[src/rtl/logic_reduce_acc_pkg.sv]
// Shared definitions for the logic reduction accumulator: operator encodings
// and the frame state enumeration.
package logic_reduce_acc_pkg;

    localparam logic [1:0] MODE_OR  = 2'b00;
    localparam logic [1:0] MODE_AND = 2'b01;
    localparam logic [1:0] MODE_XOR = 2'b10;

    typedef enum logic [1:0] {
        ST_IDLE,
        ST_ACCUM,
        ST_HOLD
    } state_t;

endpackage

[src/rtl/logic_reduce_comb.sv]
// Combinational bitwise reduction of CHANNELS words with OR/AND/XOR.
// Encoding 11 falls through to OR.
module logic_reduce_comb #(
    parameter int WIDTH    = 8,
    parameter int CHANNELS = 2
) (
    input  logic [CHANNELS*WIDTH-1:0] data,
    input  logic [1:0]                mode,
    output logic [WIDTH-1:0]          result
);
    import logic_reduce_acc_pkg::*;

    always_comb begin
        result = data[WIDTH-1:0];
        for (int k = 1; k < CHANNELS; k++) begin
            case (mode)
                MODE_AND: result = result & data[k*WIDTH +: WIDTH];
                MODE_XOR: result = result ^ data[k*WIDTH +: WIDTH];
                default:  result = result | data[k*WIDTH +: WIDTH];
            endcase
        end
    end

endmodule

[src/rtl/logic_reduce_acc.sv]
// Frame accumulator: reduces each beat across channels, folds beats into a
// per-frame result with a saturating beat count, and presents it with a handshake.
module logic_reduce_acc #(
    parameter int WIDTH     = 8,
    parameter int CHANNELS  = 4,
    parameter int MAX_BEATS = 16
) (
    input  logic                          clk,
    input  logic                          rst,
    input  logic [1:0]                    mode,
    input  logic                          in_valid,
    output logic                          in_ready,
    input  logic [CHANNELS*WIDTH-1:0]     in_data,
    input  logic                          in_last,
    output logic                          out_valid,
    input  logic                          out_ready,
    output logic [WIDTH-1:0]              out_data,
    output logic [$clog2(MAX_BEATS+1)-1:0] out_beats,
    output logic                          out_overflow
);
    import logic_reduce_acc_pkg::*;

    localparam int CW = $clog2(MAX_BEATS + 1);

    state_t         state;
    logic [1:0]     op_p0;
    logic [WIDTH-1:0] acc_p0;
    logic [CW-1:0]  count_p0;
    logic           ovf_p0;

    logic [1:0]     beat_mode;
    logic [WIDTH-1:0] beat_val;
    logic [WIDTH-1:0] comb_val;
    logic [WIDTH-1:0] next_acc;
    logic [CW-1:0]  next_count;
    logic           next_ovf;
    logic           accept;

    function automatic logic [CW-1:0] sat_inc(input logic [CW-1:0] c);
        return (c == CW'(MAX_BEATS)) ? c : c + 1'b1;
    endfunction

    assign accept = in_valid & in_ready;

    // The first beat of a frame uses the live mode; later beats use the latched one.
    assign beat_mode = (state == ST_IDLE) ? mode : op_p0;

    logic_reduce_comb #(.WIDTH(WIDTH), .CHANNELS(CHANNELS)) u_chan (
        .data   (in_data),
        .mode   (beat_mode),
        .result (beat_val)
    );

    logic_reduce_comb #(.WIDTH(WIDTH), .CHANNELS(2)) u_fold (
        .data   ({beat_val, acc_p0}),
        .mode   (op_p0),
        .result (comb_val)
    );

    always_comb begin
        next_acc   = beat_val;
        next_count = CW'(1);
        next_ovf   = 1'b0;
        if (state == ST_ACCUM) begin
            next_acc   = comb_val;
            next_count = sat_inc(count_p0);
            next_ovf   = ovf_p0 | (count_p0 == CW'(MAX_BEATS));
        end
    end

    // ---- frame state / registered outputs ----
    always_ff @(posedge clk or posedge rst) begin
        if (rst) begin
            state        <= ST_IDLE;
            op_p0        <= MODE_OR;
            acc_p0       <= '0;
            count_p0     <= '0;
            ovf_p0       <= 1'b0;
            in_ready     <= 1'b0;
            out_valid    <= 1'b0;
            out_data     <= '0;
            out_beats    <= '0;
            out_overflow <= 1'b0;
        end else begin
            case (state)
                ST_IDLE, ST_ACCUM: begin
                    in_ready <= 1'b1;
                    if (accept) begin
                        if (state == ST_IDLE) op_p0 <= mode;
                        acc_p0   <= next_acc;
                        count_p0 <= next_count;
                        ovf_p0   <= next_ovf;
                        if (in_last) begin
                            state        <= ST_HOLD;
                            in_ready     <= 1'b0;
                            out_valid    <= 1'b1;
                            out_data     <= next_acc;
                            out_beats    <= next_count;
                            out_overflow <= next_ovf;
                        end else begin
                            state <= ST_ACCUM;
                        end
                    end
                end
                ST_HOLD: begin
                    if (out_ready) begin
                        state        <= ST_IDLE;
                        in_ready     <= 1'b1;
                        acc_p0       <= '0;
                        count_p0     <= '0;
                        ovf_p0       <= 1'b0;
                        out_valid    <= 1'b0;
                        out_data     <= '0;
                        out_beats    <= '0;
                        out_overflow <= 1'b0;
                    end
                end
                default: begin
                    state    <= ST_IDLE;
                    in_ready <= 1'b0;
                end
            endcase
        end
    end

endmodule

[config.mk]
export PLATFORM = ihp-sg13g2
export DESIGN_NAME = logic_reduce_acc
export DESIGN_NICKNAME = d
export VERILOG_FILES = /design/src/rtl/logic_reduce_acc_pkg.sv /design/src/rtl/logic_reduce_comb.sv /design/src/rtl/logic_reduce_acc.sv
export SDC_FILE = /design/constraint.sdc
export NUM_CORES = 1
export LEC_CHECK = 0
export BUFFER_PORTS_ARGS = -buffer_cell sg13g2_buf_2
export CAP_MARGIN = 40
export CORE_UTILIZATION = 30
export DETAILED_ROUTE_END_ITERATION = 8
export GPL_ROUTABILITY_DRIVEN = 0
export PLACE_DENSITY_LB_ADDON = 0.12
export SLEW_MARGIN = 20
export SYNTH_ARGS = -nofsm -noshare
export SYNTH_HDL_FRONTEND = slang
export SYNTH_HIERARCHICAL = 1
export SYNTH_SLANG_ARGS = --single-unit
[constraint.sdc]
create_clock -name clk -period 2.7 [get_ports clk]
set_clock_uncertainty 0.2 [all_clocks]
set_input_delay 0.27 -clock clk [delete_from_list [all_inputs] [get_ports clk]]
set_output_delay 0.27 -clock clk [all_outputs]
set_load 0.01 [all_outputs]
==> impl_table.tex, run 1 <==
\begin{tabular}{lr}
\hline
Metric & Value \\
\hline
\multicolumn{2}{l}{\textbf{STA}} \\
Endpoints failing setup & 0 \\
Maximum achievable frequency & 491 MHz \\
Setup slack of the critical path after layout & 0.664 ns \\
Max Transition Viols Final & 0 \\
Max transition margin & around 86\% \\
RSZ-0062 raised after global routing & false \\
Max-fanout violation count & 0 \\
Post-route fraction of the period consumed by the critical path & 75.4\% \\
Setup TNS & 0 ns \\
Slew at the pin closest to its max-slew limit & $\sim$0.34 ns \\
Minimum period implied by the final worst setup slack & around 2.0 ns \\
Count of endpoints failing hold in the final timing report & 0 \\
\multicolumn{2}{l}{\textbf{Clock network}} \\
Maximum buffer depth of the clock tree & 2 \\
CTS buffer count & 9 \\
Clock slew at the register clock pins of the worst setup and hold paths & 0.04 ns \\
Latest clock arrival within the worst-skew pair & 0.23 ns \\
Post-CTS sizing & 0 \\
Cell at the root of the clock tree & sg13g2\_buf\_4 \\
H-tree depth & 3 \\
Post-CTS Setup Inserts & 0 \\
Sink count of the clock tree & 34 \\
Clock tree from TritonCTS & done \\
\multicolumn{2}{l}{\textbf{Power}} \\
Switching share of total power & 30.5\% \\
Worst voltage drop across the vdd grid & roughly 0.0024 V \\
Power share of the combinational group & 38.4\% \\
Sw power & 0.000642 W \\
Static power due to leakage & 576 nW \\
Clock power share & 12.2\% \\
Cell-internal power & $\sim$0.0015 W \\
Power density relative to cell area & 421 nW/um\^{}2 \\
Flop pwr share & slightly below 50\% \\
\multicolumn{2}{l}{\textbf{Worst setup path}} \\
Register-to-register setup slack & 0.66 ns \\
Critical Path Sink Type & register \\
R2r endpoint & out\_data[7]\$\_DFFE\_PP0P\_ \\
Kind of start point of the critical path & register \\
Crit path max fanout & 7 \\
Critical path type & register to register \\
Critical path arrival & 1.95 ns \\
Reg2Reg Launch Point & state[0]\$\_DFFE\_PP0P\_ \\
Data required time at the worst endpoint & 2.61 ns \\
Logic depth of the worst register-to-register path & 14 \\
\multicolumn{2}{l}{\textbf{Place}} \\
DP Wirelength & 7070 um \\
Count of input and output buffers & 54 \\
Pre-CTS setup slack & 0.650 ns \\
\multicolumn{2}{l}{\textbf{Worst hold path}} \\
Cell count of the worst hold path & 2 \\
Min-delay src & out\_ready \\
Hold Crit Class & input port to register \\
End point of the most critical hold path & out\_valid\$\_DFFE\_PP0P\_ \\
\multicolumn{2}{l}{\textbf{Logic synthesis}} \\
Number of synthesis warnings & 5 \\
Portion of netlist area occupied by mux cells & 8.88\% \\
Gate count of the mapped netlist & between 200 and 300 \\
Top cells by area in the synthesized netlist & sg13g2\_dfrbpq\_1 (39\%), sg13g2\_mux2\_1 (8.9\%), sg13g2\_o21ai\_1 (8.2\%) \\
Area leader, netlist & sg13g2\_dfrbpq\_1 \\
Mapped Area & 4290 um\^{}2 \\
Avg Synthesized Cell Area & 14.9 um\^{}2 \\
Post-synthesis simple-gate area fraction & roughly a quarter \\
Post-synthesis net count & 328 \\
Number of synthesized register bits & 34 \\
Parity-gate share of the synthesized area counting xor and xnor cells & 6.42\% \\
Fraction of the mapped netlist area in compound gates & 18.3\% \\
Leading register cell type out of synthesis & sg13g2\_dfrbpq\_1 \\
Dominant combinational cell family by area after synthesis & simple AND/OR/NAND/NOR gates \\
Sequential-to-total area share from yosys stat & 38.8\% \\
Top cell types by occurrence after synthesis & sg13g2\_o21ai\_1 (39), sg13g2\_dfrbpq\_1 (34), sg13g2\_and2\_1 (28), sg13g2\_nand2\_1 (28), sg13g2\_mux2\_1 (21) \\
Number of distinct library cells after synthesis & 26 \\
Most frequent cell after synthesis & sg13g2\_o21ai\_1 \\
Fraction of post-synthesis cell area in the top cell type by area & 38.8\% \\
\multicolumn{2}{l}{\textbf{Global routing}} \\
Gr ovfl total & 0 \\
Metal4 Resource Use GR & 0\% \\
Number of antenna violations at the first check in global routing & 0 \\
GR Metal2 Demand/Resource & 13.6\% \\
Overall global routing resource usage & 5.26\% \\
Layer with the highest usage & Metal2 \\
Global-route wire length before repair & 14200 um \\
Number of global-route vias before repair & 2221 \\
Metal3 demand-to-capacity share in global routing & 8.08\% \\
Maximum number of pins on one net before global-route repair & 9 \\
\multicolumn{2}{l}{\textbf{Floorplanning}} \\
Num ports & 55 \\
Initial cell density of the core & a little under a third \\
Row cnt & 31 \\
Standard cell core area & 13900 um\^{}2 \\
Width of the die & 155 um \\
Die height & 155 um \\
Die area & 23900 um\^{}2 \\
Total number of tap cells & 0 \\
\multicolumn{2}{l}{\textbf{Drt}} \\
Vias & roughly 2200 \\
Metal3 Wirelength & approximately 3600 um \\
Detailed-routed wire length on Metal4 & 92 um \\
Number of DRC markers after the initial detailed-route iteration & 83 \\
Wire length per cell & 24.1 um \\
Routed length on Metal2 & 5200 um \\
TritonRoute pass-1 iters & 4 \\
Remaining number of nets flagged by the antenna check after routing & 0 \\
Routed wire length & 8850 um \\
Detailed-route DRC error count & 0 \\
Via-to-Cell Ratio & 5.89 \\
\multicolumn{2}{l}{\textbf{Flow run}} \\
Number of max-cap violations & 0 \\
\multicolumn{2}{l}{\textbf{Status}} \\
Outcome & finished, final reports clean \\
\multicolumn{2}{l}{\textbf{Cells and area}} \\
Filler Cells Inserted & $\sim$940 \\
Antenna cells & 0 \\
Ratio of cells with drive above 1 in the final layout & 18.5\% \\
Post-synthesis to final-layout area growth & 16.5\% \\
Post-layout net count & 403 \\
\hline
\end{tabular}
-- layout make-up --
type | count | area (um^2) | area share [%]
inverter | 5 | 27.2 | 0.544
multi-input combinational | 243 | 2520 | 50.5
sequential | 34 | 1670 | 33.3
timing repair buffer | 71 | 622 | 12.4
clock buffer | 9 | 131 | 2.61
clock inverter | 6 | 32.7 | 0.653
-- metrics by stage --
stage	hold WS, ns	util [%]	power (W)	cell area [um^2]	instances
after floorplan	0.0621	-	0.00162	4290	289
after global placement	0.0747	34.6	0.00185	4820	352
after detailed placement	0.0794	34.6	0.00187	4820	352
after CTS	0.0175	35.9	0.00214	5000	368
after global routing	0.0192	35.9	0.00228	5000	368
final	0.0319	35.9	0.00211	5000	368
-- power by group through the flow --
stage	clock network (W)	registers, W	logic (W)
after global placement	0	0.00105	0.000805
after global routing	0.000293	0.00106	0.000920
after floorplan	0	0.00104	0.000579
after CTS	0.000268	0.00104	0.000824
final	0.000257	0.00104	0.000809
after detailed placement	0	0.00105	0.000821
-- cell usage in the layout, fill, tap and decap left out --
| cell | n |
|---|---|
| sg13g2_a21o_1 | 1 |
| sg13g2_a21oi_1 | 20 |
| sg13g2_a221oi_1 | 8 |
| sg13g2_a22oi_1 | 11 |
| sg13g2_and2_1 | 28 |
| sg13g2_buf_1 | 16 |
| sg13g2_buf_2 | 54 |
| sg13g2_buf_4 | 9 |
| sg13g2_dfrbpq_1 | 34 |
| sg13g2_dlygate4sd3_1 | 1 |
| sg13g2_inv_1 | 11 |
| sg13g2_mux2_1 | 21 |
| sg13g2_nand2_1 | 28 |
| sg13g2_nand2b_1 | 5 |
| sg13g2_nand2b_2 | 3 |
| sg13g2_nand3_1 | 9 |
| sg13g2_nand3b_1 | 2 |
| sg13g2_nand4_1 | 1 |
| sg13g2_nor2_1 | 19 |
| sg13g2_nor2b_1 | 6 |
| sg13g2_nor2b_2 | 2 |
| sg13g2_nor3_1 | 5 |
| sg13g2_nor4_1 | 6 |
| sg13g2_o21ai_1 | 39 |
| sg13g2_or2_1 | 10 |
| sg13g2_xnor2_1 | 16 |
| sg13g2_xor2_1 | 3 |
-- logic make-up after synthesis --
logic type,after synthesis
AND/OR/NAND/NOR,124
flip-flops,34
buffers and inverters,12
multiplexers,21
XOR/XNOR,19
AO/OA/AOI/OAI,79
-- worst max path at each step --
stage | slack [ns] | cells past startpoint | startpoint | endpoint
after CTS | 0.64 | 12 | state[0]$_DFFE_PP0P_ | out_data[5]$_DFFE_PP0P_
after global routing | 0.41 | 12 | state[0]$_DFFE_PP0P_ | acc_p0[2]$_DFFE_PP0P_
after detailed placement | 0.65 | 12 | state[0]$_DFFE_PP0P_ | out_data[5]$_DFFE_PP0P_
after floorplan | 0.78 | 14 | state[0]$_DFFE_PP0P_ | acc_p0[6]$_DFFE_PP0P_
after global placement | 0.71 | 12 | state[0]$_DFFE_PP0P_ | out_data[5]$_DFFE_PP0P_
final | 0.66 | 14 | state[0]$_DFFE_PP0P_ | out_data[7]$_DFFE_PP0P_
-- critical path: stages, from the launching register on --
cell and delay, ns:
sg13g2_dfrbpq_1 0.18, sg13g2_nor2_1 0.10, sg13g2_mux2_1 0.21, sg13g2_nor2b_1 0.12, sg13g2_buf_1 0.14, sg13g2_nor2_1 0.08
sg13g2_nor2_1 0.04, sg13g2_a221oi_1 0.18, sg13g2_or2_1 0.14, sg13g2_o21ai_1 0.05, sg13g2_a21oi_1 0.07, sg13g2_and2_1 0.10
sg13g2_a21oi_1 0.03, sg13g2_o21ai_1 0.15, sg13g2_mux2_1 0.12
-- metal layers --
| metal | up-vias | share of wire (%) |
|---|---|---|
| Metal5 | - | 0 |
| Metal4 | 0 | 1.0 |
| Metal3 | 26 | 40 |
| Metal2 | 938 | 59 |
| Metal1 | 1205 | - |
-- state kept, by name, summed over array words and instances, names as in the netlist --
signal	count
op_p0	2
acc_p0	8
out_valid	1
ovf_p0	1
state	2
out_overflow	1
out_data	8
out_beats	5
in_ready	1
count_p0	5
-- timing repair --
action,4_1_cts,5_1_grt
hold buffers,1,0
setup endpoints to repair,0,0
endpoints found under the hold margin,1,0
Power figures use the tool's default switching activity.
==> inputs of run 2 (changes only) <==
==> constraint.sdc (replaced) <==
create_clock -name clk -period 1.8 [get_ports clk]
set_clock_uncertainty 0.2 [all_clocks]
set_input_delay 0.18 -clock clk [delete_from_list [all_inputs] [get_ports clk]]
set_output_delay 0.18 -clock clk [all_outputs]
set_load 0.01 [all_outputs]
==> impl_table.tex, run 2 (synthesized netlist as in run 1, its figures left out) <==
\begin{tabular}{lr}
\hline
Metric & Value \\
\hline
\multicolumn{2}{l}{\textbf{Floorplanning}} \\
Total number of tap cells & 0 \\
Row cnt & 31 \\
Die area & 23900 um\^{}2 \\
Num ports & 55 \\
Initial cell density of the core & 30.8\% \\
Width of the die & 155 um \\
Standard cell core area & 13900 um\^{}2 \\
Die height & 155 um \\
\multicolumn{2}{l}{\textbf{STA}} \\
Count of endpoints failing hold in the final timing report & 0 \\
Max Transition Viols Final & 0 \\
Minimum period implied by the final worst setup slack & 1.91 ns \\
RSZ-0062 raised after global routing & true \\
Slew at the pin closest to its max-slew limit & approximately 0.33 ns \\
Max-fanout violation count & 0 \\
Setup slack of the critical path after layout & -0.111 ns \\
Max transition margin & between 80\% and 90\% \\
Post-route fraction of the period consumed by the critical path & 106\% \\
Endpoints failing setup & 16 \\
Maximum achievable frequency & 523 MHz \\
\multicolumn{2}{l}{\textbf{Global routing}} \\
Number of global-route vias before repair & 2321 \\
Overall global routing resource usage & $\sim$5.4\% \\
Gr ovfl total & 0 \\
Global-route wire length before repair & 14600 um \\
Number of antenna violations at the first check in global routing & 0 \\
Maximum number of pins on one net before global-route repair & 9 \\
\multicolumn{2}{l}{\textbf{Worst setup path}} \\
Maximum cell stage delay along the critical path & 0.19 ns \\
Cells along the critical path & nor2\_2 > mux2\_1 > buf\_2 > nor2b\_2 > buf\_1 > a221oi\_1 > buf\_2 > or2\_1 > o21ai\_1 > a21oi\_1 > and2\_1 > a21oi\_2 > o21ai\_1 > mux2\_1 \\
Kind of start point of the critical path & register \\
Critical path arrival & 1.82 ns \\
Critical path type & register to register \\
Data required time at the worst endpoint & roughly 1.7 ns \\
Crit path max fanout & 8 \\
Critical Path Sink Type & register \\
Highest-delay cell along the critical path & sg13g2\_dfrbpq\_2 \\
Logic depth of the worst register-to-register path & 14 \\
\multicolumn{2}{l}{\textbf{Cells and area}} \\
Non-filler cells, final & 409 \\
Most frequent cells in the layout & sg13g2\_buf\_2 (63), sg13g2\_buf\_1 (44), sg13g2\_o21ai\_1 (39) \\
Antenna cells & 0 \\
Post-synthesis to final-layout area growth & 26.1\% \\
Biggest regs & acc\_p0 (8), out\_data (8) \\
Filler Cells Inserted & between 900 and 1000 \\
Most common library cell in the layout ignoring fill and taps & sg13g2\_buf\_2 \\
Ratio of cells with drive above 1 in the final layout & a little under a quarter \\
Post-layout net count & 444 \\
Area of all placed cells without fillers & 5410 um\^{}2 \\
\multicolumn{2}{l}{\textbf{Place}} \\
Cell area after placement & 4990 um\^{}2 \\
DP Wirelength & 7060 um \\
Placed cell count & 372 \\
Pre-CTS setup slack & -0.173 ns \\
Count of input and output buffers & 54 \\
\multicolumn{2}{l}{\textbf{Clock network}} \\
Sink count of the clock tree & 34 \\
Cell at the root of the clock tree & sg13g2\_buf\_4 \\
Clock tree from TritonCTS & done \\
Maximum buffer depth of the clock tree & 2 \\
CTS buffer count & 9 \\
Clock slew at the register clock pins of the worst setup and hold paths & roughly 0.040 ns \\
H-tree depth & 3 \\
Latest clock arrival within the worst-skew pair & 0.23 ns \\
\multicolumn{2}{l}{\textbf{Power}} \\
Worst voltage drop across the vdd grid & 0.00706 V \\
Power density relative to cell area & 636 nW/um\^{}2 \\
Static power due to leakage & 554 nW \\
\multicolumn{2}{l}{\textbf{Drt}} \\
Detailed-route DRC error count & 0 \\
Remaining number of nets flagged by the antenna check after routing & 0 \\
Vias & 2264 \\
Via-to-Cell Ratio & 5.54 \\
Wire length per cell & between 20 and 25 um \\
TritonRoute pass-1 iters & 5 \\
Number of DRC markers after the initial detailed-route iteration & 104 \\
Routed wire length & slightly above 9000 um \\
\multicolumn{2}{l}{\textbf{Worst hold path}} \\
Cell count of the worst hold path & 2 \\
Hold Crit Class & register to register \\
\multicolumn{2}{l}{\textbf{Status}} \\
Failing checks & negative setup slack \\
Outcome & finished, violations left \\
\multicolumn{2}{l}{\textbf{Flow run}} \\
Number of max-cap violations & 0 \\
\hline
\end{tabular}
[run 2: area by class of cell]
class / instances / area (um^2) / share of cell area (%)
sequential: 34 / 1670 / 30.8
clock buffer: 9 / 131 / 2.41
inverter: 5 / 27.2 / 0.503
multi-input combinational: 243 / 2580 / 47.6
clock inverter: 6 / 32.7 / 0.603
timing repair buffer: 112 / 978 / 18.1
[run 2: power breakdown]
part | internal, W | total, W | switching (W)
registers | 0.00142 | 0.00155 | 0.000131
clock network | 0.000193 | 0.000390 | 0.000196
logic | 0.000769 | 0.00150 | 0.000733
[run 2: worst paths after layout]
| check | startpoint | endpoint | slack, ns |
|---|---|---|---|
| worst max-delay path | state[1]$_DFFE_PP0P_ | out_data[3]$_DFFE_PP0P_ | -0.11 |
| worst min register to register | ovf_p0$_DFFE_PP0P_ | ovf_p0$_DFFE_PP0P_ | 0.09 |
| worst min-delay path | ovf_p0$_DFFE_PP0P_ | ovf_p0$_DFFE_PP0P_ | 0.09 |
| max in group asynchronous | rst | out_data[5]$_DFFE_PP0P_ | 0.98 |
| min in group asynchronous | rst | acc_p0[4]$_DFFE_PP0P_ | 0.11 |
| worst max register to register | state[1]$_DFFE_PP0P_ | out_data[3]$_DFFE_PP0P_ | -0.11 |
[run 2: worst max-delay path, delay by kind of cell (launching register included)]
kind / cells / cell delay, ns
compound gates: 5 / 0.44
buf+inv: 3 / 0.29
flops: 1 / 0.19
mux: 2 / 0.30
simple gates: 4 / 0.37
[run 2: metal layers]
metal	GRT usage, %	vias up	routed length (um)
Metal3	8.20	22	3600
Metal4	0	0	103
Metal1	-	1293	-
Metal2	14.0	949	5460
Metal5	0	-	0
[run 2: per-stage QoR]
step	util [%]	TNS [ns]	hold slack (ns)	power, W
final	38.8	-1.41	0.0879	0.00344
after global routing	38.8	-3.52	0.112	0.00370
after CTS	38.3	-1.07	0.0888	0.00341
after detailed placement	35.8	-1.23	0.0761	0.00291
after global placement	35.8	-0.316	0.0782	0.00289
after floorplan	-	-0.150	0.0593	0.00245
[run 2: what timing repair did]
item                                    in CTS  in global routing
resized for setup                            6                  8
setup buffers                               16                  4
endpoints found under the hold margin        5                  0
hold buffers                                 3                  0
endpoints found under the setup margin      16                 16
pin swaps                                   14                 16
